The PDK used here is IHP SG13G2 with a modified .lib file: the timing, capacitance and power values were changed, while the .lef, .gds and wire RC files are unchanged. All results below are for the modified .lib, and differ from what the original PDK gives.

<file path="src/rtl/paper_pkg.sv">
// paper_pkg: shared definitions for the paper processor sequencer.
// Contents:
//   ADDR_W_DEF - default program-address width
//   OP_*       - 2-bit opcode constants (NOP, JNO, JMP, STP)
//   seq_state_t - sequencer FSM state encoding
package paper_pkg;

  localparam int ADDR_W_DEF = 5;

  localparam logic [1:0] OP_NOP = 2'b00;
  localparam logic [1:0] OP_JNO = 2'b01;
  localparam logic [1:0] OP_JMP = 2'b10;
  localparam logic [1:0] OP_STP = 2'b11;

  typedef enum logic [2:0] {
    ST_IDLE   = 3'd0,
    ST_FETCH  = 3'd1,
    ST_DECODE = 3'd2,
    ST_JWAIT  = 3'd3,
    ST_STEP   = 3'd4,
    ST_HALT   = 3'd5
  } seq_state_t;

endpackage

</file>
<file path="src/rtl/wait_counter.sv">
// wait_counter: bounded cycle counter used to time out the jump stage.
// Ports:
//   clk   in  clock
//   reset in  synchronous active-high reset
//   clr   in  clear count to zero (has priority over en)
//   en    in  count one cycle
//   tc    out high in the cycle whose increment brings the count to LIMIT,
//             i.e. the LIMIT-th counted cycle since the last clear
module wait_counter #(
  parameter int LIMIT = 16
) (
  input  logic clk,
  input  logic reset,
  input  logic clr,
  input  logic en,
  output logic tc
);

  localparam int CW = $clog2(LIMIT + 1);
  localparam logic [CW-1:0] CNT_ONE  = {{(CW-1){1'b0}}, 1'b1};
  localparam logic [CW-1:0] CNT_LAST = CW'(LIMIT - 1);

  logic [CW-1:0] cnt_r;

  // Count register: clear wins over enable.
  always_ff @(posedge clk) begin
    if (reset) begin
      cnt_r <= '0;
    end else if (clr) begin
      cnt_r <= '0;
    end else if (en) begin
      cnt_r <= cnt_r + CNT_ONE;
    end else begin
      cnt_r <= cnt_r;
    end
  end

  assign tc = (cnt_r == CNT_LAST);

endmodule

</file>
<file path="src/rtl/paper_sequencer.sv">
// paper_sequencer: program counter and instruction-issue stage.
// Fetches {op, arg} words from a 1-cycle-latency program memory, executes
// NOP/JMP/STP locally and hands JNO to the external jump stage, waiting a
// bounded number of cycles for its enabling/enabling_sta result.
// Ports:
//   pulses       in  clock
//   reset        in  synchronous active-high reset
//   run          in  start request (honoured in IDLE/HALT only)
//   mem_addr     out program-memory read address
//   mem_data     in  instruction word {op[1:0], arg[ADDR_W-1:0]}
//   instruct     out opcode to jump stage (01 only while waiting on JNO)
//   enabling     in  jump stage has evaluated the JNO
//   enabling_sta in  jump taken
//   pc           out program counter
//   busy         out high outside IDLE/HALT
//   halted       out high in HALT
//   jno_err      out sticky jump-stage timeout flag
// All outputs are registered from the next-state values.
module paper_sequencer
  import paper_pkg::*;
#(
  parameter int ADDR_W   = ADDR_W_DEF,
  parameter int JNO_WAIT = 16
) (
  input  logic              pulses,
  input  logic              reset,
  input  logic              run,
  output logic [ADDR_W-1:0] mem_addr,
  input  logic [ADDR_W+1:0] mem_data,
  output logic [1:0]        instruct,
  input  logic              enabling,
  input  logic              enabling_sta,
  output logic [ADDR_W-1:0] pc,
  output logic              busy,
  output logic              halted,
  output logic              jno_err
);

  localparam logic [ADDR_W-1:0] PC_ONE = {{(ADDR_W-1){1'b0}}, 1'b1};

  seq_state_t        state_r, state_s;
  logic [ADDR_W-1:0] pc_r, pc_s;
  logic [ADDR_W+1:0] ir_r, ir_s;
  logic [ADDR_W-1:0] mem_addr_r, mem_addr_s;
  logic [1:0]        instruct_r, instruct_s;
  logic              busy_r, busy_s;
  logic              halted_r, halted_s;
  logic              jno_err_r, jno_err_s;
  logic              cnt_clr_s, cnt_en_s, cnt_tc_s;

  logic [1:0]        mem_op_s;
  logic [ADDR_W-1:0] mem_arg_s;
  logic [1:0]        ir_op_s;
  logic [ADDR_W-1:0] ir_arg_s;
  logic [ADDR_W-1:0] pc_inc_s;

  assign mem_op_s  = mem_data[ADDR_W+1:ADDR_W];
  assign mem_arg_s = mem_data[ADDR_W-1:0];
  assign ir_op_s   = ir_r[ADDR_W+1:ADDR_W];
  assign ir_arg_s  = ir_r[ADDR_W-1:0];
  // Unsigned ADDR_W-bit add: the last address wraps to 0.
  assign pc_inc_s  = pc_r + PC_ONE;

  wait_counter #(
    .LIMIT (JNO_WAIT)
  ) u_wait_counter (
    .clk   (pulses),
    .reset (reset),
    .clr   (cnt_clr_s),
    .en    (cnt_en_s),
    .tc    (cnt_tc_s)
  );

  // Next-state, next-PC and next-output decode.
  always_comb begin
    state_s    = state_r;
    pc_s       = pc_r;
    ir_s       = ir_r;
    mem_addr_s = mem_addr_r;
    jno_err_s  = jno_err_r;
    cnt_clr_s  = 1'b0;
    cnt_en_s   = 1'b0;

    case (state_r)
      ST_IDLE, ST_HALT: begin
        if (run) begin
          state_s    = ST_FETCH;
          pc_s       = '0;
          mem_addr_s = '0;
          jno_err_s  = 1'b0;
        end else begin
          state_s = state_r;
        end
      end
      ST_FETCH: begin
        // mem_addr already equals pc here; memory answers next cycle.
        state_s = ST_DECODE;
      end
      ST_DECODE: begin
        ir_s = mem_data;
        case (mem_op_s)
          OP_NOP: begin
            pc_s    = pc_inc_s;
            state_s = ST_STEP;
          end
          OP_JMP: begin
            pc_s    = mem_arg_s;
            state_s = ST_STEP;
          end
          OP_STP: begin
            state_s = ST_HALT;
          end
          OP_JNO: begin
            cnt_clr_s = 1'b1;
            state_s   = ST_JWAIT;
          end
          default: begin
            state_s = ST_IDLE;
          end
        endcase
      end
      ST_JWAIT: begin
        cnt_en_s = 1'b1;
        if (ir_op_s != OP_JNO) begin
          // Only a JNO can legally park us here; recover rather than hang.
          state_s = ST_IDLE;
        end else if (enabling) begin
          // A result arriving on the timeout cycle still counts as valid.
          pc_s    = enabling_sta ? ir_arg_s : pc_inc_s;
          state_s = ST_STEP;
        end else if (cnt_tc_s) begin
          jno_err_s = 1'b1;
          pc_s      = pc_inc_s;
          state_s   = ST_STEP;
        end else begin
          state_s = ST_JWAIT;
        end
      end
      ST_STEP: begin
        // pc already holds the next address; present it for the fetch.
        mem_addr_s = pc_r;
        state_s    = ST_FETCH;
      end
      default: begin
        state_s = ST_IDLE;
      end
    endcase

    // Outputs follow the state being entered so they are registered and
    // line up with that state. STEP forces instruct back to 00, giving the
    // jump stage a fresh rising edge for back-to-back JNOs.
    instruct_s = (state_s == ST_JWAIT) ? OP_JNO : OP_NOP;
    busy_s     = (state_s != ST_IDLE) && (state_s != ST_HALT);
    halted_s   = (state_s == ST_HALT);
  end

  // State, PC, IR and registered outputs.
  always_ff @(posedge pulses) begin
    if (reset) begin
      state_r    <= ST_IDLE;
      pc_r       <= '0;
      ir_r       <= '0;
      mem_addr_r <= '0;
      instruct_r <= OP_NOP;
      busy_r     <= 1'b0;
      halted_r   <= 1'b0;
      jno_err_r  <= 1'b0;
    end else begin
      state_r    <= state_s;
      pc_r       <= pc_s;
      ir_r       <= ir_s;
      mem_addr_r <= mem_addr_s;
      instruct_r <= instruct_s;
      busy_r     <= busy_s;
      halted_r   <= halted_s;
      jno_err_r  <= jno_err_s;
    end
  end

  assign mem_addr = mem_addr_r;
  assign instruct = instruct_r;
  assign pc       = pc_r;
  assign busy     = busy_r;
  assign halted   = halted_r;
  assign jno_err  = jno_err_r;

endmodule

</file>
<file path="config.mk">
export PLATFORM = ihp-sg13g2
export DESIGN_NAME = paper_sequencer
export DESIGN_NICKNAME = d
export VERILOG_FILES = /design/src/rtl/paper_pkg.sv /design/src/rtl/wait_counter.sv /design/src/rtl/paper_sequencer.sv
export SDC_FILE = /design/constraint.sdc
export NUM_CORES = 1
export LEC_CHECK = 0
export BUFFER_PORTS_ARGS = -buffer_cell sg13g2_buf_2
export CORE_MARGIN = 17
export CORE_UTILIZATION = 61
export DETAILED_ROUTE_END_ITERATION = 12
export LIB_FILES = /design/modified/sg13g2_stdcell_typ_1p20V_25C.lib
export PLACE_DENSITY = 0.95
export SETUP_SLACK_MARGIN = 0.1
export SLEW_MARGIN = 30
export SYNTH_ARGS = -nofsm -noshare
export SYNTH_HDL_FRONTEND = slang
export SYNTH_HIERARCHICAL = 1
export SYNTH_SLANG_ARGS = --single-unit
</file>
<file path="constraint.sdc">
create_clock -name pulses -period 2.61 [get_ports pulses]
set_clock_uncertainty 0.15 [all_clocks]
set_input_delay 0.261 -clock pulses [delete_from_list [all_inputs] [get_ports pulses]]
set_output_delay 0.261 -clock pulses [all_outputs]
set_load 0.02 [all_outputs]
</file>
<file path="ihp-sg13g2_excerpts/config.mk">
# From ihp-sg13g2/config.mk (excerpt)
# The design's config.mk overrides what is set with ?=.
export DONT_USE_CELLS += \
sg13g2_lgcp_1 \
sg13g2_sighold \
sg13g2_slgcp_1 \
sg13g2_dfrbp_2
export IO_PLACER_V ?= Metal2
export IO_PLACER_H ?= Metal3
export CORE_MARGIN ?= 17.5
export PLACE_DENSITY ?= 0.65
export MIN_ROUTING_LAYER    ?= Metal2
export MAX_ROUTING_LAYER    ?= Metal5
</file>
<file path="ihp-sg13g2_excerpts/tech.lef">
# From ihp-sg13g2/lef/sg13g2_tech.lef (excerpt)
LAYER Metal1
  TYPE ROUTING ;
  DIRECTION HORIZONTAL ;
  PITCH 0.42 ;
  WIDTH 0.16 ;
END Metal1
LAYER Metal2
  TYPE ROUTING ;
  DIRECTION VERTICAL ;
  PITCH 0.48 ;
  WIDTH 0.20 ;
END Metal2
LAYER Metal3
  TYPE ROUTING ;
  DIRECTION HORIZONTAL ;
  PITCH 0.42 ;
  WIDTH 0.20 ;
END Metal3
LAYER Metal4
  TYPE ROUTING ;
  DIRECTION VERTICAL ;
  PITCH 0.48 ;
  WIDTH 0.20 ;
END Metal4
LAYER Metal5
  TYPE ROUTING ;
  DIRECTION HORIZONTAL ;
  PITCH 0.42 ;
  WIDTH 0.20 ;
END Metal5
# From ihp-sg13g2/lef/sg13g2_stdcell.lef (excerpt)
SITE CoreSite
  CLASS CORE ;
  SIZE 0.48 BY 3.78 ;
END CoreSite
</file>
<file path="ihp-sg13g2_excerpts/setRC.tcl">
# From ihp-sg13g2/setRC.tcl (excerpt)
# kohm/um and pF/um, for estimates until the routed wires are extracted.
set_layer_rc -layer Metal2 -resistance 2.53519E-03 -capacitance 1.69121E-04
set_layer_rc -layer Metal3 -resistance 1.54329E-03 -capacitance 1.82832E-04
set_layer_rc -layer Metal4 -resistance 6.31424E-04 -capacitance 1.66454E-04
set_layer_rc -layer Metal5 -resistance 6.84051E-04 -capacitance 8.57431E-05
set_wire_rc -signal -resistance 2.07259E-03 -capacitance 1.73072E-04
set_wire_rc -clock -resistance 2.48603E-03 -capacitance 1.44812E-04
</file>
<file path="ihp-sg13g2_excerpts/modified/cells.lib">
/* Modified .lib (not the original IHP SG13G2 values) */
/* An excerpt, not the whole library; the values are the modified ones that the flow read. Cells:
   for some kinds of gate, the type with the most total area after synthesis of the first run. Some
   cells of the worst setup path after layout of the first run are included. Some of that path's
   arcs have their delay table, with only the index points near the path's slews and loads. Where
   several tables fit an arc's edges, the slowest sets its delay; tables that set no delay on this
   path are left out. The other tables are samples, cut to their first index points. Other cells,
   attributes and tables are omitted. */
/* /design/modified/sg13g2_stdcell_typ_1p20V_25C.lib (modified) */
library (sg13g2_stdcell_typ_1p20V_25C) {
  delay_model : table_lookup;
  capacitive_load_unit (1,pf);
  leakage_power_unit : "1pW";
  time_unit : "1ns";
  voltage_unit : "1V";
  input_threshold_pct_fall : 50;
  input_threshold_pct_rise : 50;
  nom_voltage : 1.2;
  output_threshold_pct_fall : 50;
  output_threshold_pct_rise : 50;
  slew_lower_threshold_pct_fall : 20;
  slew_lower_threshold_pct_rise : 20;
  slew_upper_threshold_pct_fall : 80;
  slew_upper_threshold_pct_rise : 80;
  power_lut_template (POWER_7x7ds1) {
    variable_1 : input_transition_time;
    variable_2 : total_output_net_capacitance;
  }
  lu_table_template (TIMING_DELAY_7x7ds1) {
    variable_1 : input_net_transition;
    variable_2 : total_output_net_capacitance;
  }
  power_lut_template (passive_POWER_7x1ds1) {
    variable_1 : input_transition_time;
  }
  cell (sg13g2_a21oi_1) {
    area : 9.072;
    cell_leakage_power : 121.346;
    pin (Y) {
      direction : "output";
      function : "!((A1*A2)+B1)";
      timing () {
        related_pin : "B1";
        timing_sense : negative_unate;
        timing_type : combinational;
        when : "(A1 * !A2)";
        cell_rise (TIMING_DELAY_7x7ds1) {
          index_1 ("0.0186, 0.0966");
          index_2 ("0.001, 0.0234, 0.039");
          values ( \
            "0.0800958, 0.321966, 0.485913", \
            "0.129368, 0.385745, 0.55014" \
          );
        }
      }
    }
    pin (A1) {
      direction : "input";
      capacitance : 0.00217002;
      rise_capacitance : 0.00214986;
      fall_capacitance : 0.00219018;
    }
    pin (A2) {
      direction : "input";
      capacitance : 0.00219563;
      rise_capacitance : 0.00222899;
      fall_capacitance : 0.00216228;
    }
    pin (B1) {
      direction : "input";
      capacitance : 0.00207237;
      rise_capacitance : 0.00212314;
      fall_capacitance : 0.00202161;
    }
  }
  cell (sg13g2_and2_1) {
    area : 9.072;
    cell_leakage_power : 199.535;
    pin (X) {
      direction : "output";
      function : "(A*B)";
      timing () {
        related_pin : "A";
        timing_sense : positive_unate;
        timing_type : combinational;
        cell_rise (TIMING_DELAY_7x7ds1) {
          index_1 ("0.0186, 0.0966, 0.174");
          index_2 ("0.001, 0.0234, 0.039");
          values ( \
            "0.100109, 0.203974, 0.269965", \
            "0.148716, 0.25405, 0.319927", \
            "0.180613, 0.287194, 0.353412" \
          );
        }
      }
    }
    pin (A) {
      direction : "input";
      capacitance : 0.00211032;
      rise_capacitance : 0.00211183;
      fall_capacitance : 0.00210881;
    }
    pin (B) {
      direction : "input";
      capacitance : 0.00210498;
      rise_capacitance : 0.00214928;
      fall_capacitance : 0.00206067;
    }
  }
  cell (sg13g2_buf_1) {
    area : 7.2576;
    pin (X) {
      direction : "output";
      function : "A";
      timing () {
        related_pin : "A";
        timing_sense : positive_unate;
        timing_type : combinational;
        cell_rise (TIMING_DELAY_7x7ds1) {
          index_1 ("0.174, 0.3294, 0.6408");
          index_2 ("0.0234, 0.039, 0.0648");
          values ( \
            "0.302279, 0.379387, 0.506714", \
            "0.358786, 0.435749, 0.562501", \
            "0.440744, 0.517047, 0.643637" \
          );
        }
      }
    }
    pin (A) {
      direction : "input";
      capacitance : 0.00151647;
      rise_capacitance : 0.00153613;
      fall_capacitance : 0.00149681;
    }
  }
  cell (sg13g2_buf_8) {
    area : 23.5872;
    cell_leakage_power : 533.371;
    pin (X) {
      direction : "output";
      function : "A";
    }
    pin (A) {
      direction : "input";
      capacitance : 0.00573907;
      rise_capacitance : 0.00583493;
      fall_capacitance : 0.00564322;
    }
  }
  cell (sg13g2_dfrbpq_1) {
    area : 48.9888;
    cell_leakage_power : 413.518;
    pin (Q) {
      direction : "output";
      function : "IQ";
      timing () {
        related_pin : "CLK";
        timing_sense : non_unate;
        timing_type : rising_edge;
        cell_rise (TIMING_DELAY_7x7ds1) {
          index_1 ("0.0966, 0.174, 0.3294");
          index_2 ("0.001, 0.0234");
          values ( \
            "0.238476, 0.319433", \
            "0.270049, 0.350857", \
            "0.317344, 0.398125" \
          );
        }
      }
    }
    pin (CLK) {
      direction : "input";
      capacitance : 0.00268659;
      rise_capacitance : 0.00288027;
      fall_capacitance : 0.00246063;
      internal_power () {
        rise_power (passive_POWER_7x1ds1) {
          index_1 ("0.0186, 0.0966, 0.174");
          values ( \
            "0.0106049, 0.0102341, 0.0102594" \
          );
        }
      }
    }
    pin (D) {
      direction : "input";
      capacitance : 0.00137703;
      rise_capacitance : 0.00136724;
      fall_capacitance : 0.00138683;
    }
    pin (RESET_B) {
      direction : "input";
      capacitance : 0.00493406;
      rise_capacitance : 0.00494369;
      fall_capacitance : 0.00492603;
    }
    ff (IQ,IQN) {
      clear : "RESET_B'";
      clocked_on : "CLK";
      next_state : "D";
    }
  }
  cell (sg13g2_inv_1) {
    area : 5.4432;
    cell_leakage_power : 56.7029;
    pin (Y) {
      direction : "output";
      function : "!(A)";
      timing () {
        related_pin : "A";
        timing_sense : negative_unate;
        timing_type : combinational;
        cell_rise (TIMING_DELAY_7x7ds1) {
          index_1 ("0.0186, 0.0966, 0.174");
          index_2 ("0.001, 0.0234");
          values ( \
            "0.0226212, 0.0933866", \
            "0.0438167, 0.140117", \
            "0.0544052, 0.177133" \
          );
        }
      }
    }
    pin (A) {
      direction : "input";
      capacitance : 0.00275275;
      rise_capacitance : 0.00280243;
      fall_capacitance : 0.00270308;
    }
  }
  cell (sg13g2_mux2_1) {
    area : 18.144;
    cell_leakage_power : 381.825;
    pin (X) {
      direction : "output";
      function : "(!S*A0)+(S*A1)";
      timing () {
        related_pin : "A0";
        timing_sense : positive_unate;
        timing_type : combinational;
        cell_rise (TIMING_DELAY_7x7ds1) {
          index_1 ("0.0186, 0.0966, 0.174");
          index_2 ("0.001, 0.0234, 0.039");
          values ( \
            "0.093315, 0.176728, 0.229158", \
            "0.135262, 0.219067, 0.271612", \
            "0.163806, 0.248666, 0.30138" \
          );
        }
      }
    }
    pin (A0) {
      direction : "input";
      capacitance : 0.00216883;
      rise_capacitance : 0.00220195;
      fall_capacitance : 0.0021357;
    }
    pin (A1) {
      direction : "input";
      capacitance : 0.00225;
      rise_capacitance : 0.00228298;
      fall_capacitance : 0.00221701;
    }
    pin (S) {
      direction : "input";
      capacitance : 0.00393924;
      rise_capacitance : 0.00397534;
      fall_capacitance : 0.00390314;
    }
  }
  cell (sg13g2_nand2_1) {
    area : 7.2576;
    cell_leakage_power : 65.8089;
    pin (Y) {
      direction : "output";
      function : "!(A*B)";
      timing () {
        related_pin : "A";
        timing_sense : negative_unate;
        timing_type : combinational;
        cell_fall (TIMING_DELAY_7x7ds1) {
          index_1 ("0.0186, 0.0966, 0.174");
          index_2 ("0.001, 0.0234");
          values ( \
            "0.0286418, 0.117935", \
            "0.0502846, 0.157319", \
            "0.0624841, 0.191138" \
          );
        }
      }
      internal_power () {
        related_pin : "B";
        rise_power (POWER_7x7ds1) {
          index_1 ("0.0186, 0.0966, 0.174");
          index_2 ("0.001, 0.0234");
          values ( \
            "0.00164961, 0.00177438", \
            "0.0015206, 0.00165926", \
            "0.00161898, 0.00160711" \
          );
        }
      }
    }
    pin (A) {
      direction : "input";
      capacitance : 0.00271277;
      rise_capacitance : 0.00275198;
      fall_capacitance : 0.00267357;
    }
    pin (B) {
      direction : "input";
      capacitance : 0.00279943;
      rise_capacitance : 0.00291027;
      fall_capacitance : 0.00268859;
    }
  }
  cell (sg13g2_nor2_1) {
    area : 7.2576;
    cell_leakage_power : 63.8511;
    pin (Y) {
      direction : "output";
      function : "!(A+B)";
      internal_power () {
        related_pin : "B";
        rise_power (POWER_7x7ds1) {
          index_1 ("0.0186, 0.0966");
          index_2 ("0.001, 0.0234");
          values ( \
            "0.00176056, 0.00208986", \
            "0.00169482, 0.00189022" \
          );
        }
      }
    }
    pin (A) {
      direction : "input";
      capacitance : 0.00212848;
      rise_capacitance : 0.00210853;
      fall_capacitance : 0.00214843;
    }
    pin (B) {
      direction : "input";
      capacitance : 0.00204334;
      rise_capacitance : 0.00209494;
      fall_capacitance : 0.00199174;
    }
  }
  cell (sg13g2_nor3_1) {
    area : 9.072;
    pin (Y) {
      direction : "output";
      function : "!(A+B+C)";
      timing () {
        related_pin : "C";
        timing_sense : negative_unate;
        timing_type : combinational;
        cell_rise (TIMING_DELAY_7x7ds1) {
          index_1 ("0.0186, 0.0966");
          index_2 ("0.001, 0.0234");
          values ( \
            "0.0775077, 0.360823", \
            "0.112698, 0.402301" \
          );
        }
      }
    }
    pin (A) {
      direction : "input";
      capacitance : 0.00210769;
      rise_capacitance : 0.00207909;
      fall_capacitance : 0.00213627;
    }
    pin (B) {
      direction : "input";
      capacitance : 0.00211558;
      rise_capacitance : 0.00210885;
      fall_capacitance : 0.00212232;
    }
    pin (C) {
      direction : "input";
      capacitance : 0.00202913;
      rise_capacitance : 0.00208333;
      fall_capacitance : 0.00197494;
    }
  }
  cell (sg13g2_o21ai_1) {
    area : 9.072;
    cell_leakage_power : 140.57;
    pin (Y) {
      direction : "output";
      function : "!((A1+A2)*B1)";
      timing () {
        related_pin : "A2";
        timing_sense : negative_unate;
        timing_type : combinational;
        cell_fall (TIMING_DELAY_7x7ds1) {
          index_1 ("0.174, 0.3294, 0.6408");
          index_2 ("0.001, 0.0234, 0.039");
          values ( \
            "0.0775294, 0.203582, 0.273722", \
            "0.0930109, 0.251535, 0.330121", \
            "0.109082, 0.323864, 0.420337" \
          );
        }
      }
    }
    pin (A1) {
      direction : "input";
      capacitance : 0.00289953;
      rise_capacitance : 0.00297919;
      fall_capacitance : 0.00281987;
    }
    pin (A2) {
      direction : "input";
      capacitance : 0.00287292;
      rise_capacitance : 0.00303368;
      fall_capacitance : 0.00271215;
    }
    pin (B1) {
      direction : "input";
      capacitance : 0.00276028;
      rise_capacitance : 0.00283767;
      fall_capacitance : 0.00268289;
    }
  }
  cell (sg13g2_or2_1) {
    area : 9.072;
    cell_leakage_power : 110.299;
    pin (X) {
      direction : "output";
      function : "(A+B)";
      timing () {
        related_pin : "B";
        timing_sense : positive_unate;
        timing_type : combinational;
        cell_rise (TIMING_DELAY_7x7ds1) {
          index_1 ("0.174, 0.3294");
          index_2 ("0.001, 0.0234");
          values ( \
            "0.194027, 0.314924", \
            "0.24736, 0.374503" \
          );
        }
      }
    }
    pin (A) {
      direction : "input";
      capacitance : 0.00227125;
      rise_capacitance : 0.00226256;
      fall_capacitance : 0.00227993;
    }
    pin (B) {
      direction : "input";
      capacitance : 0.00211335;
      rise_capacitance : 0.00216104;
      fall_capacitance : 0.00206565;
    }
  }
  cell (sg13g2_tiehi) {
    area : 7.2576;
    cell_leakage_power : 47.6142;
    pin (L_HI) {
      direction : "output";
      function : "1";
    }
  }
  cell (sg13g2_xor2_1) {
    area : 14.5152;
    cell_leakage_power : 199.602;
    pin (X) {
      direction : "output";
      function : "(A^B)";
      timing () {
        related_pin : "A";
        timing_sense : non_unate;
        timing_type : combinational;
        cell_rise (TIMING_DELAY_7x7ds1) {
          index_1 ("0.0186, 0.0966");
          index_2 ("0.001, 0.0234, 0.039");
          values ( \
            "0.0904383, 0.293627, 0.432791", \
            "0.134503, 0.344601, 0.484218" \
          );
        }
      }
    }
    pin (A) {
      direction : "input";
      capacitance : 0.00476857;
      rise_capacitance : 0.00482533;
      fall_capacitance : 0.00471181;
    }
    pin (B) {
      direction : "input";
      capacitance : 0.00426256;
      rise_capacitance : 0.00432992;
      fall_capacitance : 0.00419519;
    }
  }
}
</file>
Results with the modified .lib:
* Use of the excerpt's cells after synthesis of the first run
Cells by type:
- dfrbpq_1 | number 29, area of all instances 1420.7 um2
- nor2_1 | number 24, area of all instances 174.2 um2
- nand2_1 | number 22, area of all instances 159.7 um2
- a21oi_1 | number 17, area of all instances 154.2 um2
- mux2_1 | number 7, area of all instances 127.0 um2
- xor2_1 | number 6, area of all instances 87.1 um2
- o21ai_1 | number 8, area of all instances 72.6 um2
- buf_8 | number 2, area of all instances 47.2 um2
- buf_1 | number 5, area of all instances 36.3 um2
- inv_1 | number 5, area of all instances 27.2 um2
- or2_1 | number 3, area of all instances 27.2 um2
- and2_1 | number 2, area of all instances 18.1 um2
- nor3_1 | number 2, area of all instances 18.1 um2
- tiehi | number 2, area of all instances 14.5 um2
- other types (16) | number 49, area of all instances 523.9 um2
- all cells | number 183, area of all instances 2908.0 um2

* Cell delays on the worst setup path of the routed design of the first run
Extracted parasitics: loads include the wires, and delays are computed at the effective capacitance, not at the whole load.
Start of the path: path kind register to register, clock arrival at the launching flip-flop 0.4509 ns
Arcs:
- dfrbpq_1 | timing arc CLK -> Q, edges rise -> rise, input wire delay 0.0000 ns, input slew 0.1064 ns, fanout 5, output load 0.0204 pF, cell delay 0.3124 ns, output arrival 0.7632 ns
- nand2_1 | timing arc A -> Y, edges rise -> fall, input wire delay 0.0001 ns, input slew 0.1107 ns, fanout 1, output load 0.0042 pF, cell delay 0.0686 ns, output arrival 0.8319 ns
- nor3_1 | timing arc C -> Y, edges fall -> rise, input wire delay 0.0000 ns, input slew 0.0489 ns, fanout 3, output load 0.0128 pF, cell delay 0.2418 ns, output arrival 1.0737 ns
- or2_1 | timing arc B -> X, edges rise -> rise, input wire delay 0.0002 ns, input slew 0.2712 ns, fanout 2, output load 0.0077 pF, cell delay 0.2646 ns, output arrival 1.3386 ns
- nand3_1 | timing arc C -> Y, edges rise -> fall, input wire delay 0.0001 ns, input slew 0.0858 ns, fanout 1, output load 0.0030 pF, cell delay 0.0873 ns, output arrival 1.4259 ns
- a22oi_1 | timing arc A1 -> Y, edges fall -> rise, input wire delay 0.0000 ns, input slew 0.0674 ns, fanout 2, output load 0.0104 pF, cell delay 0.2315 ns, output arrival 1.6575 ns
- buf_1 | timing arc A -> X, edges rise -> rise, input wire delay 0.0002 ns, input slew 0.2252 ns, fanout 8, output load 0.0309 pF, cell delay 0.3579 ns, output arrival 2.0155 ns
- o21ai_1 | timing arc A2 -> Y, edges rise -> fall, input wire delay 0.0003 ns, input slew 0.2346 ns, fanout 1, output load 0.0060 pF, cell delay 0.1146 ns, output arrival 2.1304 ns
- a21oi_1 | timing arc B1 -> Y, edges fall -> rise, input wire delay 0.0001 ns, input slew 0.0715 ns, fanout 1, output load 0.0053 pF, cell delay 0.1614 ns, output arrival 2.2919 ns
At the end point: data arrival time 2.2920 ns, required time 2.7290 ns, slack 0.4371 ns

Results with the modified .lib:
==> flow_metrics.py, run 1 <==
metrics = {
    "critical_path": {
        "arrival_ns": 2.29,
        "startpoint_type": "flop",
        "critical_path_class": "reg2reg",
        "critical_path.reg2reg.startpoint": "u_wait_counter/cnt_r[0]$_SDFFE_PP0P_",
        "worst_path_largest_cell_delay_ns": 0.36,
        "max_fo_critical_path": 8,
        "worstPathCellList": "nand2_1 -> nor3_1 -> or2_1 -> nand3_1 -> a22oi_1 -> buf_1 -> o21ai_1 -> a21oi_1",
        "crit_family": "simple AND/OR/NAND/NOR gates",
        "crit_buf_inv": 1,
        "startpoint": "u_wait_counter/cnt_r[0]$_SDFFE_PP0P_",
        "cp_endpoint_kind": "flop",
        "timing.critical_path.required_ns": 2.73,
        "cpMaxStageDelayCell": "sg13g2_buf_1",
    },
    "finish": {
        "post-route-util_pct": 78.8,
        "multi_input_area_sq_um": 1310,
        "post-route-cell-area_sq_um": 3480,
        "fin_nets": 262,
        "layout.filler_cells": 206,
        "ff_latch_area_sq_um": 1420,
        "syn2layout_area_growth_pct": 19.5,
        "diodes": 0,
        "drive_above_1_share_pct": 14.7,
    },
    "cts": {
        "cts-htree-levels": 3,
        "clk-insertion-delay-late_ns": 0.45,
        "cts-resized-gates": 0,
        "clk_root_buffer_cell": "sg13g2_buf_2",
        "clkTransAtPathRegs_ns": 0.11,
        "max-clock-path-buffers": 2,
        "cts.hold.buffers_added": 7,
        "post_cts.repair.setup_buffers": 0,
        "tritoncts": "built",
        "cts-buffers-inserted": 9,
        "clkSinkCount": 29,
    },
    "die": {
        "die_x_um": 103,
        "count_of_standard_cell_rows": 17,
        "pin_count": 27,
        "placeableCoreArea_sq_um": 4410,
        "initial_core_util_pct": 65.9,
        "fp.dieH_um": 103,
        "floorplan.die_area_sq_um": 10600,
        "n_taps": 0,
    },
    "timing": {
        "post-route-period-util_pct": 83.3,
        "clock.fmax_mhz": 460,
        "headroom_to_the_max_slew_limit_pct": 80.1,
        "setup_tns_ns": 0,
        "final_hold_viol_count": 0,
        "finalSetupViolCount": 0,
        "maxSlewViolCount": 0,
        "rsz0062_at_grt": "false",
        "pins_over_their_fanout_limit": 0,
        "timing.final.crit_period_ns": 2.17,
        "postLayoutSetupSlackWorst_ns": 0.437,
        "worstMarginPinSlew_ns": 0.498,
    },
    "hold_path": {
        "hold_class": "in2reg",
        "hold_path_startpoint": "enabling",
    },
    "drt": {
        "route.vias.total": 1394,
        "routed_wl_mm": 5.25,
        "drt_drc_violations_left": 0,
        "drt_iter0_markers": 97,
        "drtAntennaViolNets": 0,
        "route.detailed.vias_per_inst": 5.55,
        "avgRoutedWirePerCell_um": 20.9,
        "drt_pre_antenna_iters": 4,
    },
    "synth": {
        "synth_cell_types": 30,
        "synthDominantCellAreaShare_pct": 48.9,
        "synthDominantAreaCellType": "sg13g2_dfrbpq_1",
        "synth_seq_cells": 29,
        "synth.area.top_cells": "sg13g2_dfrbpq_1, sg13g2_nor2_1, sg13g2_nand2_1",
        "avg_cell_area_syn_sq_um": 15.9,
        "synthesis.yosys.warnings": 4,
        "netlist_instances": 183,
        "synth-seq-area-share_pct": 48.9,
        "syn_area_sq_um": 2910,
    },
    "placed_design": {
        "place_ws_ns": 0.520,
        "gp_routability_congestion": 0.473,
        "number_of_i_o_port_buffers": 25,
        "dpl_cell_area_sq_um": 3260,
        "hpwlAfterDp_mm": 4.02,
    },
    "pwr": {
        "cellPowerDensity_nw_per_um2": 245,
        "static-leakage-power_nw": 62.5,
        "max-vdd-ir-drop_uv": 2520,
    },
    "job": {
        "max_cap_violations": 0,
    },
    "global_routing": {
        "grt_pass1_wl_mm": 8.70,
        "grt_pass1_vias": 1422,
        "number_of_antenna_violations_at_the_first_check_in_global_routing": 0,
        "grt_overflow": 0,
        "grt.total_usage_pct": 7.67,
        "grt_max_degree": 9,
    },
    "outcome": {
        "result_of_the_run": "finished, final reports clean",
    },
}
[layout make-up]
type	count	area share, %
Timing Repair Buffer	40	11.5
Clock inverter	3	0.470
Inverter	5	0.783
Multi-Input combinational cell	135	37.8
Clock buffer	9	2.35
Tie cell	30	6.26
Sequential cell	29	40.9
[synth_stat cells]
cell,n
sg13g2_and2_2,1
sg13g2_buf_2,3
sg13g2_nand4_1,3
sg13g2_tiehi,2
sg13g2_inv_1,5
sg13g2_buf_1,5
sg13g2_nor2b_1,9
sg13g2_a221oi_1,2
sg13g2_xnor2_1,2
sg13g2_and2_1,2
sg13g2_tielo,1
sg13g2_a21oi_2,1
sg13g2_a21oi_1,17
sg13g2_dfrbpq_1,29
sg13g2_buf_4,1
sg13g2_nand3b_1,1
sg13g2_nor2_1,24
sg13g2_and3_1,1
sg13g2_buf_8,2
sg13g2_xor2_1,6
sg13g2_nor3_1,2
sg13g2_mux2_1,7
sg13g2_or3_1,2
sg13g2_a22oi_1,13
sg13g2_nand3_1,4
sg13g2_nand2b_1,4
sg13g2_nand2_1,22
sg13g2_o21ai_1,8
sg13g2_nor2b_2,1
sg13g2_or2_1,3
[report_power, final]
| group | switching [mW] | internal, mW | total, mW |
|---|---|---|---|
| Combinational | 0.0518 | 0.0369 | 0.0888 |
| Clock | 0.100 | 0.0616 | 0.162 |
| Sequential | 0.0108 | 0.589 | 0.600 |
[metrics by stage]
step	total power, mW	instances	hold slack, ns
6_report	0.850	251	0.0757
5_1_grt	0.888	251	0.0542
4_1_cts	0.852	251	0.0455
3_5_place_dp	0.697	232	0.243
3_3_place_gp	0.693	232	0.232
2_1_floorplan	0.672	210	0.211
[worst min-delay path, delay by kind of cell]
kind / cells / cell delay [ns]
simple gates: 2 / 0.13
buf+inv: 1 / 0.12
compound gates: 1 / 0.12
[layout by cell type (no fill, tap or decap), types with 7 or more instances in the layout]
cell type / count
sg13g2_buf_1: 8
sg13g2_a22oi_1: 13
sg13g2_nor2_1: 24
sg13g2_mux2_1: 7
sg13g2_nor2b_1: 9
sg13g2_dlygate4sd3_1: 7
sg13g2_buf_2: 34
sg13g2_nand2_1: 22
sg13g2_dfrbpq_1: 29
sg13g2_o21ai_1: 8
sg13g2_tiehi: 29
sg13g2_inv_1: 8
sg13g2_a21oi_1: 17
[final timing paths]
path | endpoint | slack, ns | cells after the start
min | jno_err$_SDFFE_PP0P_ | 0.08 | 4
max reg2reg | pc[1]$_SDFFE_PP0P_ | 0.44 | 8
min reg2reg | ir_r[4]$_SDFFE_PP0P_ | 0.27 | 2
max | pc[1]$_SDFFE_PP0P_ | 0.44 | 8
[routing by layer]
layer,vias to the layer above,GRT usage [%],wire length [um]
Metal5,-,0,0
Metal4,0,0.595,287
Metal3,52,10.5,2090
Metal2,591,21.0,2870
Metal1,751,-,-
[flip-flops by register name, indices dropped and copies added (netlist names)]
signal,count
ir_r,7
mem_addr,5
pc,5
state_r,3
u_wait_counter/cnt_r,5
busy,1
jno_err,1
halted,1
instruct,1
[cells by family after synthesis]
logic type,Yosys count,share of synthesized area [%]
other cells,3,0.749
xor+xnor,8,3.99
buf+inv,16,5.24
mux,7,4.37
flops,29,48.9
compound gates,41,14.1
simple gates,79,22.6
No activity file was read; power rests on OpenSTA's default activity.
==> run 2: changes to the inputs <==
--- a/config.mk
+++ b/config.mk
@@ -7,10 +7,10 @@
 export LEC_CHECK = 0
 export BUFFER_PORTS_ARGS = -buffer_cell sg13g2_buf_2
 export CORE_MARGIN = 17
-export CORE_UTILIZATION = 61
+export CORE_UTILIZATION = 51
 export DETAILED_ROUTE_END_ITERATION = 12
 export LIB_FILES = /design/modified/sg13g2_stdcell_typ_1p20V_25C.lib
-export PLACE_DENSITY = 0.95
+export PLACE_DENSITY = 0.88
 export SETUP_SLACK_MARGIN = 0.1
 export SLEW_MARGIN = 30
 export SYNTH_ARGS = -nofsm -noshare
==> constraint.sdc (replaced) <==
create_clock -name pulses -period 1.8 [get_ports pulses]
set_clock_uncertainty 0.15 [all_clocks]
set_input_delay 0.18 -clock pulses [delete_from_list [all_inputs] [get_ports pulses]]
set_output_delay 0.18 -clock pulses [all_outputs]
set_load 0.02 [all_outputs]
Results with the modified .lib:
==> run 2 against run 1 <==
  * Final cell count is 6.0% higher
  * Utilization fell by 9.7 points
  * Die area up 13%
  * First-iteration DRC count rose by 37%
  * Worst hold slack got worse by 0.025 ns
  * Final area up 6.9%
  * Highest routed layer unchanged
==> flow_metrics.py, run 2 (synthesis results as in run 1) <==
metrics = {
    "outcome": {
        "result_of_the_run": "finished, final reports clean",
    },
    "die": {
        "initial_core_util_pct": 54.1,
        "fp.dieH_um": 110,
        "count_of_standard_cell_rows": 19,
        "floorplan.die_area_sq_um": 12000,
        "placeableCoreArea_sq_um": 5380,
        "die_x_um": 110,
        "pin_count": 27,
        "n_taps": 0,
    },
    "timing": {
        "clock.fmax_mhz": 567,
        "post-route-period-util_pct": 98.1,
        "finalSetupViolCount": 0,
        "headroom_to_the_max_slew_limit_pct": 88.4,
        "pins_over_their_fanout_limit": 0,
        "postLayoutSetupSlackWorst_ns": 0.0350,
        "worstMarginPinSlew_ns": 0.291,
        "rsz0062_at_grt": "true",
        "setup_tns_ns": 0,
        "timing.final.crit_period_ns": 1.76,
        "final_hold_viol_count": 0,
        "maxSlewViolCount": 0,
    },
    "finish": {
        "multi_input_area_sq_um": 1350,
        "largest_register_ff_count": 7,
        "mostFrequentLayoutCells": "sg13g2_buf_2, sg13g2_tiehi, sg13g2_dfrbpq_1",
        "layout_commonest_cell": "sg13g2_buf_2",
        "drive_above_1_share_pct": 20.7,
        "top_register": "ir_r",
        "fin_nets": 277,
        "syn2layout_area_growth_pct": 27.8,
        "ff_latch_area_sq_um": 1430,
        "layout.filler_cells": 267,
        "diodes": 0,
    },
    "drt": {
        "routed_wl_mm": 5.37,
        "drt_iter0_markers": 133,
        "wl_metal3_mm": 2.03,
        "drtAntennaViolNets": 0,
        "drt-metal2-wl_mm": 3.08,
        "drt_drc_violations_left": 0,
        "route.vias.total": 1467,
        "route.detailed.vias_per_inst": 5.52,
        "route.metal4.wl_um": 251,
        "drt_pre_antenna_iters": 4,
        "avgRoutedWirePerCell_um": 20.2,
    },
    "cts": {
        "tritoncts": "built",
        "max-clock-path-buffers": 2,
        "cts-htree-levels": 3,
        "clkSinkCount": 29,
        "clk_root_buffer_cell": "sg13g2_buf_4",
        "clk-insertion-delay-late_ns": 0.40,
        "clkTransAtPathRegs_ns": 0.07,
        "cts-buffers-inserted": 9,
    },
    "pwr": {
        "max-vdd-ir-drop_uv": 2660,
        "static-leakage-power_nw": 103,
        "cellPowerDensity_nw_per_um2": 358,
        "p_total_mw": 1.33,
    },
    "critical_path": {
        "cpMaxStageDelayCell": "sg13g2_dfrbpq_1",
        "crit_family": "simple AND/OR/NAND/NOR gates",
        "reg2reg_slack_ns": 0.04,
        "worstPathCellList": "nand2_2 -> nor3_2 -> or2_1 -> nand3_1 -> a22oi_1 -> buf_1 -> mux2_1 -> nor2_2",
        "startpoint": "u_wait_counter/cnt_r[3]$_SDFFE_PP0P_",
        "critical_path_class": "reg2reg",
        "arrival_ns": 1.86,
        "worst_path_largest_cell_delay_ns": 0.26,
        "critical_path.reg2reg.startpoint": "u_wait_counter/cnt_r[3]$_SDFFE_PP0P_",
        "crit_buf_inv": 1,
        "max_fo_critical_path": 3,
        "cp_endpoint_kind": "flop",
        "critical_path_depth": 8,
        "timing.critical_path.required_ns": 1.89,
        "setup.worst_path.end": "pc[0]$_SDFFE_PP0P_",
        "reg2reg_depth": 8,
        "startpoint_type": "flop",
        "timing.rr.end": "pc[0]$_SDFFE_PP0P_",
    },
    "job": {
        "max_cap_violations": 0,
    },
    "hold_path": {
        "hold_class": "in2reg",
        "hold_path_startpoint": "enabling",
    },
    "placed_design": {
        "place_ws_ns": -0.0572,
        "gp_routability_congestion": 0.465,
        "number_of_i_o_port_buffers": 25,
        "hpwlAfterDp_mm": 3.96,
    },
    "global_routing": {
        "grt_overflow": 0,
        "grt_max_degree": 9,
        "grt.total_usage_pct": 6.31,
        "grt_pass1_wl_mm": 8.37,
        "number_of_antenna_violations_at_the_first_check_in_global_routing": 0,
        "grt_pass1_vias": 1411,
    },
}
==> run 2: cell count changes in the layout (fill, tap and decap cells not counted), moves of 2 or more <==
cell | previous run | this run
sg13g2_a21oi_1 | 17 | 14
sg13g2_a21oi_2 | 1 | 4
sg13g2_buf_1 | 8 | 16
sg13g2_buf_2 | 34 | 30
sg13g2_buf_4 | 0 | 9
sg13g2_buf_8 | 0 | 2
sg13g2_dfrbpq_1 | 29 | 26
sg13g2_dfrbpq_2 | 0 | 3
==> run 2: power breakdown <==
| group | internal (mW) | switching [mW] | total [mW] |
|---|---|---|---|
| sequential | 0.861 | 0.0156 | 0.877 |
| combinational | 0.0660 | 0.0790 | 0.145 |
| clock | 0.164 | 0.144 | 0.307 |
==> run 2: area by class of cell <==
cell class	instances	share of cell area, %
Clock buffer	9	3.51
Tie cell	30	5.86
Clock inverter	3	0.439
Inverter	5	0.732
Sequential cell	29	38.4
Multi-Input combinational cell	135	36.3
Timing Repair Buffer	55	14.8
==> run 2: layer usage <==
layer | part of all wire (%) | up-vias | global-route usage (%)
Metal5 | 0 | - | 0
Metal4 | 4.7 | 0 | 0
Metal3 | 38 | 43 | 8.53
Metal2 | 57 | 641 | 18.0
Metal1 | - | 783 | -
==> run 2: worst min-delay path by stage <==
stage,end,slack (ns),cells past startpoint
floorplan,ir_r[0]$_SDFFE_PP0P_,0.18,2
global placement,ir_r[4]$_SDFFE_PP0P_,0.22,2
detailed placement,ir_r[0]$_SDFFE_PP0P_,0.24,2
CTS,jno_err$_SDFFE_PP0P_,0.02,4
global route,jno_err$_SDFFE_PP0P_,0.09,4
finish,jno_err$_SDFFE_PP0P_,0.05,4
==> run 2: worst register-to-register path, stage by stage (launching register included) <==
cell             delay [ns]
sg13g2_dfrbpq_1        0.26
sg13g2_nand2_2         0.07
sg13g2_nor3_2          0.13
sg13g2_or2_1           0.21
sg13g2_nand3_1         0.07
sg13g2_a22oi_1         0.23
sg13g2_buf_1           0.22
sg13g2_mux2_1          0.21
sg13g2_nor2_2          0.07
==> run 2: through the flow <==
step,hold slack [ns],instance area [sq um],util (%),cells
5_1_grt,0.0862,3720,69.1,266
6_report,0.0504,3720,69.1,266
3_5_place_dp,0.238,3300,61.4,236
3_3_place_gp,0.225,3300,61.4,236
2_1_floorplan,0.181,3130,-,210
4_1_cts,0.0224,3620,67.4,262
==> run 2: timing repair <==
action                                 4_1_cts  5_1_grt
pin swaps                                    2       12
setup endpoints to repair                    7       15
hold buffers                                 7        0
gates resized for setup                      3       12
setup buffers                                7        5
endpoints found under the hold margin       11        0
==> run 3: changes to the inputs <==
==> constraint.sdc (replaced) <==
create_clock -name pulses -period 1.8 [get_ports pulses]
set_clock_uncertainty 0.15 [all_clocks]
set_input_delay 0.09 -clock pulses [delete_from_list [all_inputs] [get_ports pulses]]
set_output_delay 0.09 -clock pulses [all_outputs]
set_load 0.02 [all_outputs]
Results with the modified .lib:
==> run 3 against run 2 <==
  * The run now ends with setup timing unresolved
  * Power rose by 0.82%
  * Die area did not move
  * Largest power group unchanged
  * Wire length increased by 11%
  * Sequential power about the same
  * Flip-flop and latch count stayed put
==> flow_metrics.py, run 3 (synthesis results as in run 1) <==
metrics = {
    "cts": {
        "cts-htree-levels": 3,
        "max-clock-path-buffers": 2,
        "cts-buffers-inserted": 9,
        "tritoncts": "built",
        "clk-insertion-delay-late_ns": 0.40,
        "clk_root_buffer_cell": "sg13g2_buf_4",
        "clkTransAtPathRegs_ns": 0.07,
        "clkSinkCount": 29,
    },
    "critical_path": {
        "critical_path.reg2reg.startpoint": "u_wait_counter/cnt_r[3]$_SDFFE_PP0P_",
        "cp_endpoint_kind": "flop",
        "max_fo_critical_path": 2,
        "startpoint_type": "flop",
        "timing.critical_path.required_ns": 1.88,
        "critical_path_class": "reg2reg",
        "startpoint": "u_wait_counter/cnt_r[3]$_SDFFE_PP0P_",
        "arrival_ns": 1.91,
    },
    "timing": {
        "worstMarginPinSlew_ns": 0.288,
        "headroom_to_the_max_slew_limit_pct": 88.5,
        "finalSetupViolCount": 1,
        "postLayoutSetupSlackWorst_ns": -0.0263,
        "post-route-period-util_pct": 101,
        "hold_slack_ns": 0.177,
        "maxSlewViolCount": 0,
        "timing.final.crit_period_ns": 1.83,
        "pins_over_their_fanout_limit": 0,
        "clock.fmax_mhz": 548,
        "final_hold_viol_count": 0,
        "rsz0062_at_grt": "true",
    },
    "die": {
        "n_taps": 0,
        "initial_core_util_pct": 54.1,
        "placeableCoreArea_sq_um": 5380,
        "floorplan.die_area_sq_um": 12000,
        "fp.dieH_um": 110,
        "pin_count": 27,
        "die_x_um": 110,
        "count_of_standard_cell_rows": 19,
    },
    "finish": {
        "diodes": 0,
        "fin_nets": 292,
        "layout.filler_cells": 250,
        "mostFrequentLayoutCells": "sg13g2_buf_2, sg13g2_tiehi, sg13g2_buf_1",
        "drive_above_1_share_pct": 19.9,
        "syn2layout_area_growth_pct": 32.3,
        "largest_register_ff_count": 7,
        "ff_latch_area_sq_um": 1430,
        "layout_commonest_cell": "sg13g2_buf_2",
        "multi_input_area_sq_um": 1350,
        "top_register": "ir_r",
        "post-route-util_pct": 71.5,
    },
    "pwr": {
        "max-vdd-ir-drop_uv": 2760,
        "p_comb_share_pct": 11.3,
        "power_switching_uw": 247,
        "static-leakage-power_nw": 100,
        "cellPowerDensity_nw_per_um2": 348,
        "clock_power_share_pct": 23.4,
        "cell_internal_pwr_mw": 1.09,
        "sequentialPowerShare_pct": 65.3,
        "fraction_of_power_spent_switching_nets_pct": 18.4,
    },
    "placed_design": {
        "gp_routability_congestion": 0.465,
        "number_of_i_o_port_buffers": 25,
        "hpwlAfterDp_mm": 3.98,
    },
    "drt": {
        "avgRoutedWirePerCell_um": 21.2,
        "routed_wl_mm": 5.97,
        "route.detailed.vias_per_inst": 5.70,
        "drt-metal2-wl_mm": 3.37,
        "route.metal4.wl_um": 341,
        "drt_iter0_markers": 144,
        "drtAntennaViolNets": 0,
        "drt_drc_violations_left": 0,
        "drt_pre_antenna_iters": 4,
        "wl_metal3_mm": 2.24,
        "route.vias.total": 1602,
    },
    "global_routing": {
        "grt_max_degree": 9,
        "grt_pass1_vias": 1511,
        "grt_pass1_wl_mm": 9.25,
        "number_of_antenna_violations_at_the_first_check_in_global_routing": 0,
        "grt.total_usage_pct": 6.90,
        "grt_overflow": 0,
    },
    "job": {
        "max_cap_violations": 0,
    },
    "outcome": {
        "failed_checks": "setup timing",
        "result_of_the_run": "finished with violations",
    },
    "hold_path": {
        "hold_path_startpoint": "run",
        "hold_class": "in2reg",
    },
}
[run 3: final timing paths]
path                                             end  slack [ns]  cells past startpoint
worst min register to register  ir_r[1]$_SDFFE_PP0P_        0.26                      2
worst max-delay path              pc[0]$_SDFFE_PP0P_       -0.03                      8
worst min-delay path            jno_err$_SDFFE_PP0P_        0.18                      5
worst max register to register    pc[0]$_SDFFE_PP0P_       -0.03                      8
[run 3: critical path: stages, from the launching register on]
cell	delay, ns
sg13g2_dfrbpq_2	0.26
sg13g2_nand2_2	0.05
sg13g2_nor3_2	0.14
sg13g2_or2_1	0.21
sg13g2_nand3_1	0.07
sg13g2_a22oi_1	0.25
sg13g2_buf_1	0.24
sg13g2_mux2_1	0.22
sg13g2_nor2_2	0.07
[run 3: area by class of cell]
| type | count | share of cell area [%] |
|---|---|---|
| Clock buffer | 9 | 3.40 |
| Clock inverter | 3 | 0.425 |
| Inverter | 5 | 0.708 |
| Multi-Input combinational cell | 135 | 35.1 |
| Sequential cell | 29 | 37.1 |
| Tie cell | 30 | 5.66 |
| Timing Repair Buffer | 70 | 17.6 |
[run 3: repair_timing]
action,in CTS,in global routing
endpoints found under the hold margin,12,0
gates resized for setup,6,10
endpoints found under the setup margin,11,14
pin swaps,8,7
setup buffers,12,12
hold buffers,9,0
gates cloned,0,0
[run 3: through the flow]
stage	TNS (ns)	worst slack (ns)	cells	area [sq um]	total power, mW
4_1_cts	0	0.0836	269	3710	1.33
6_report	-0.0263	-0.0263	281	3850	1.34
3_3_place_gp	-0.00586	-0.00586	236	3310	1.00
2_1_floorplan	0	0.115	210	3130	0.975
5_1_grt	-0.612	-0.147	281	3850	1.40
3_5_place_dp	-0.226	-0.0716	236	3310	1.01
[run 3: power by group through the flow]
stage	Clock (mW)	Combinational, mW	Sequential (mW)
finish	0.314	0.152	0.875
global route	0.351	0.169	0.876
CTS	0.322	0.135	0.875
detailed placement	0	0.118	0.892
global placement	0	0.114	0.891
floorplan	0	0.0821	0.893
[run 3: metal layers]
layer	share of wire [%]	track usage, %	vias up
Metal1	-	-	809
Metal2	57	19.7	715
Metal3	38	9.36	76
Metal4	5.7	0	2
Metal5	0.15	0	-
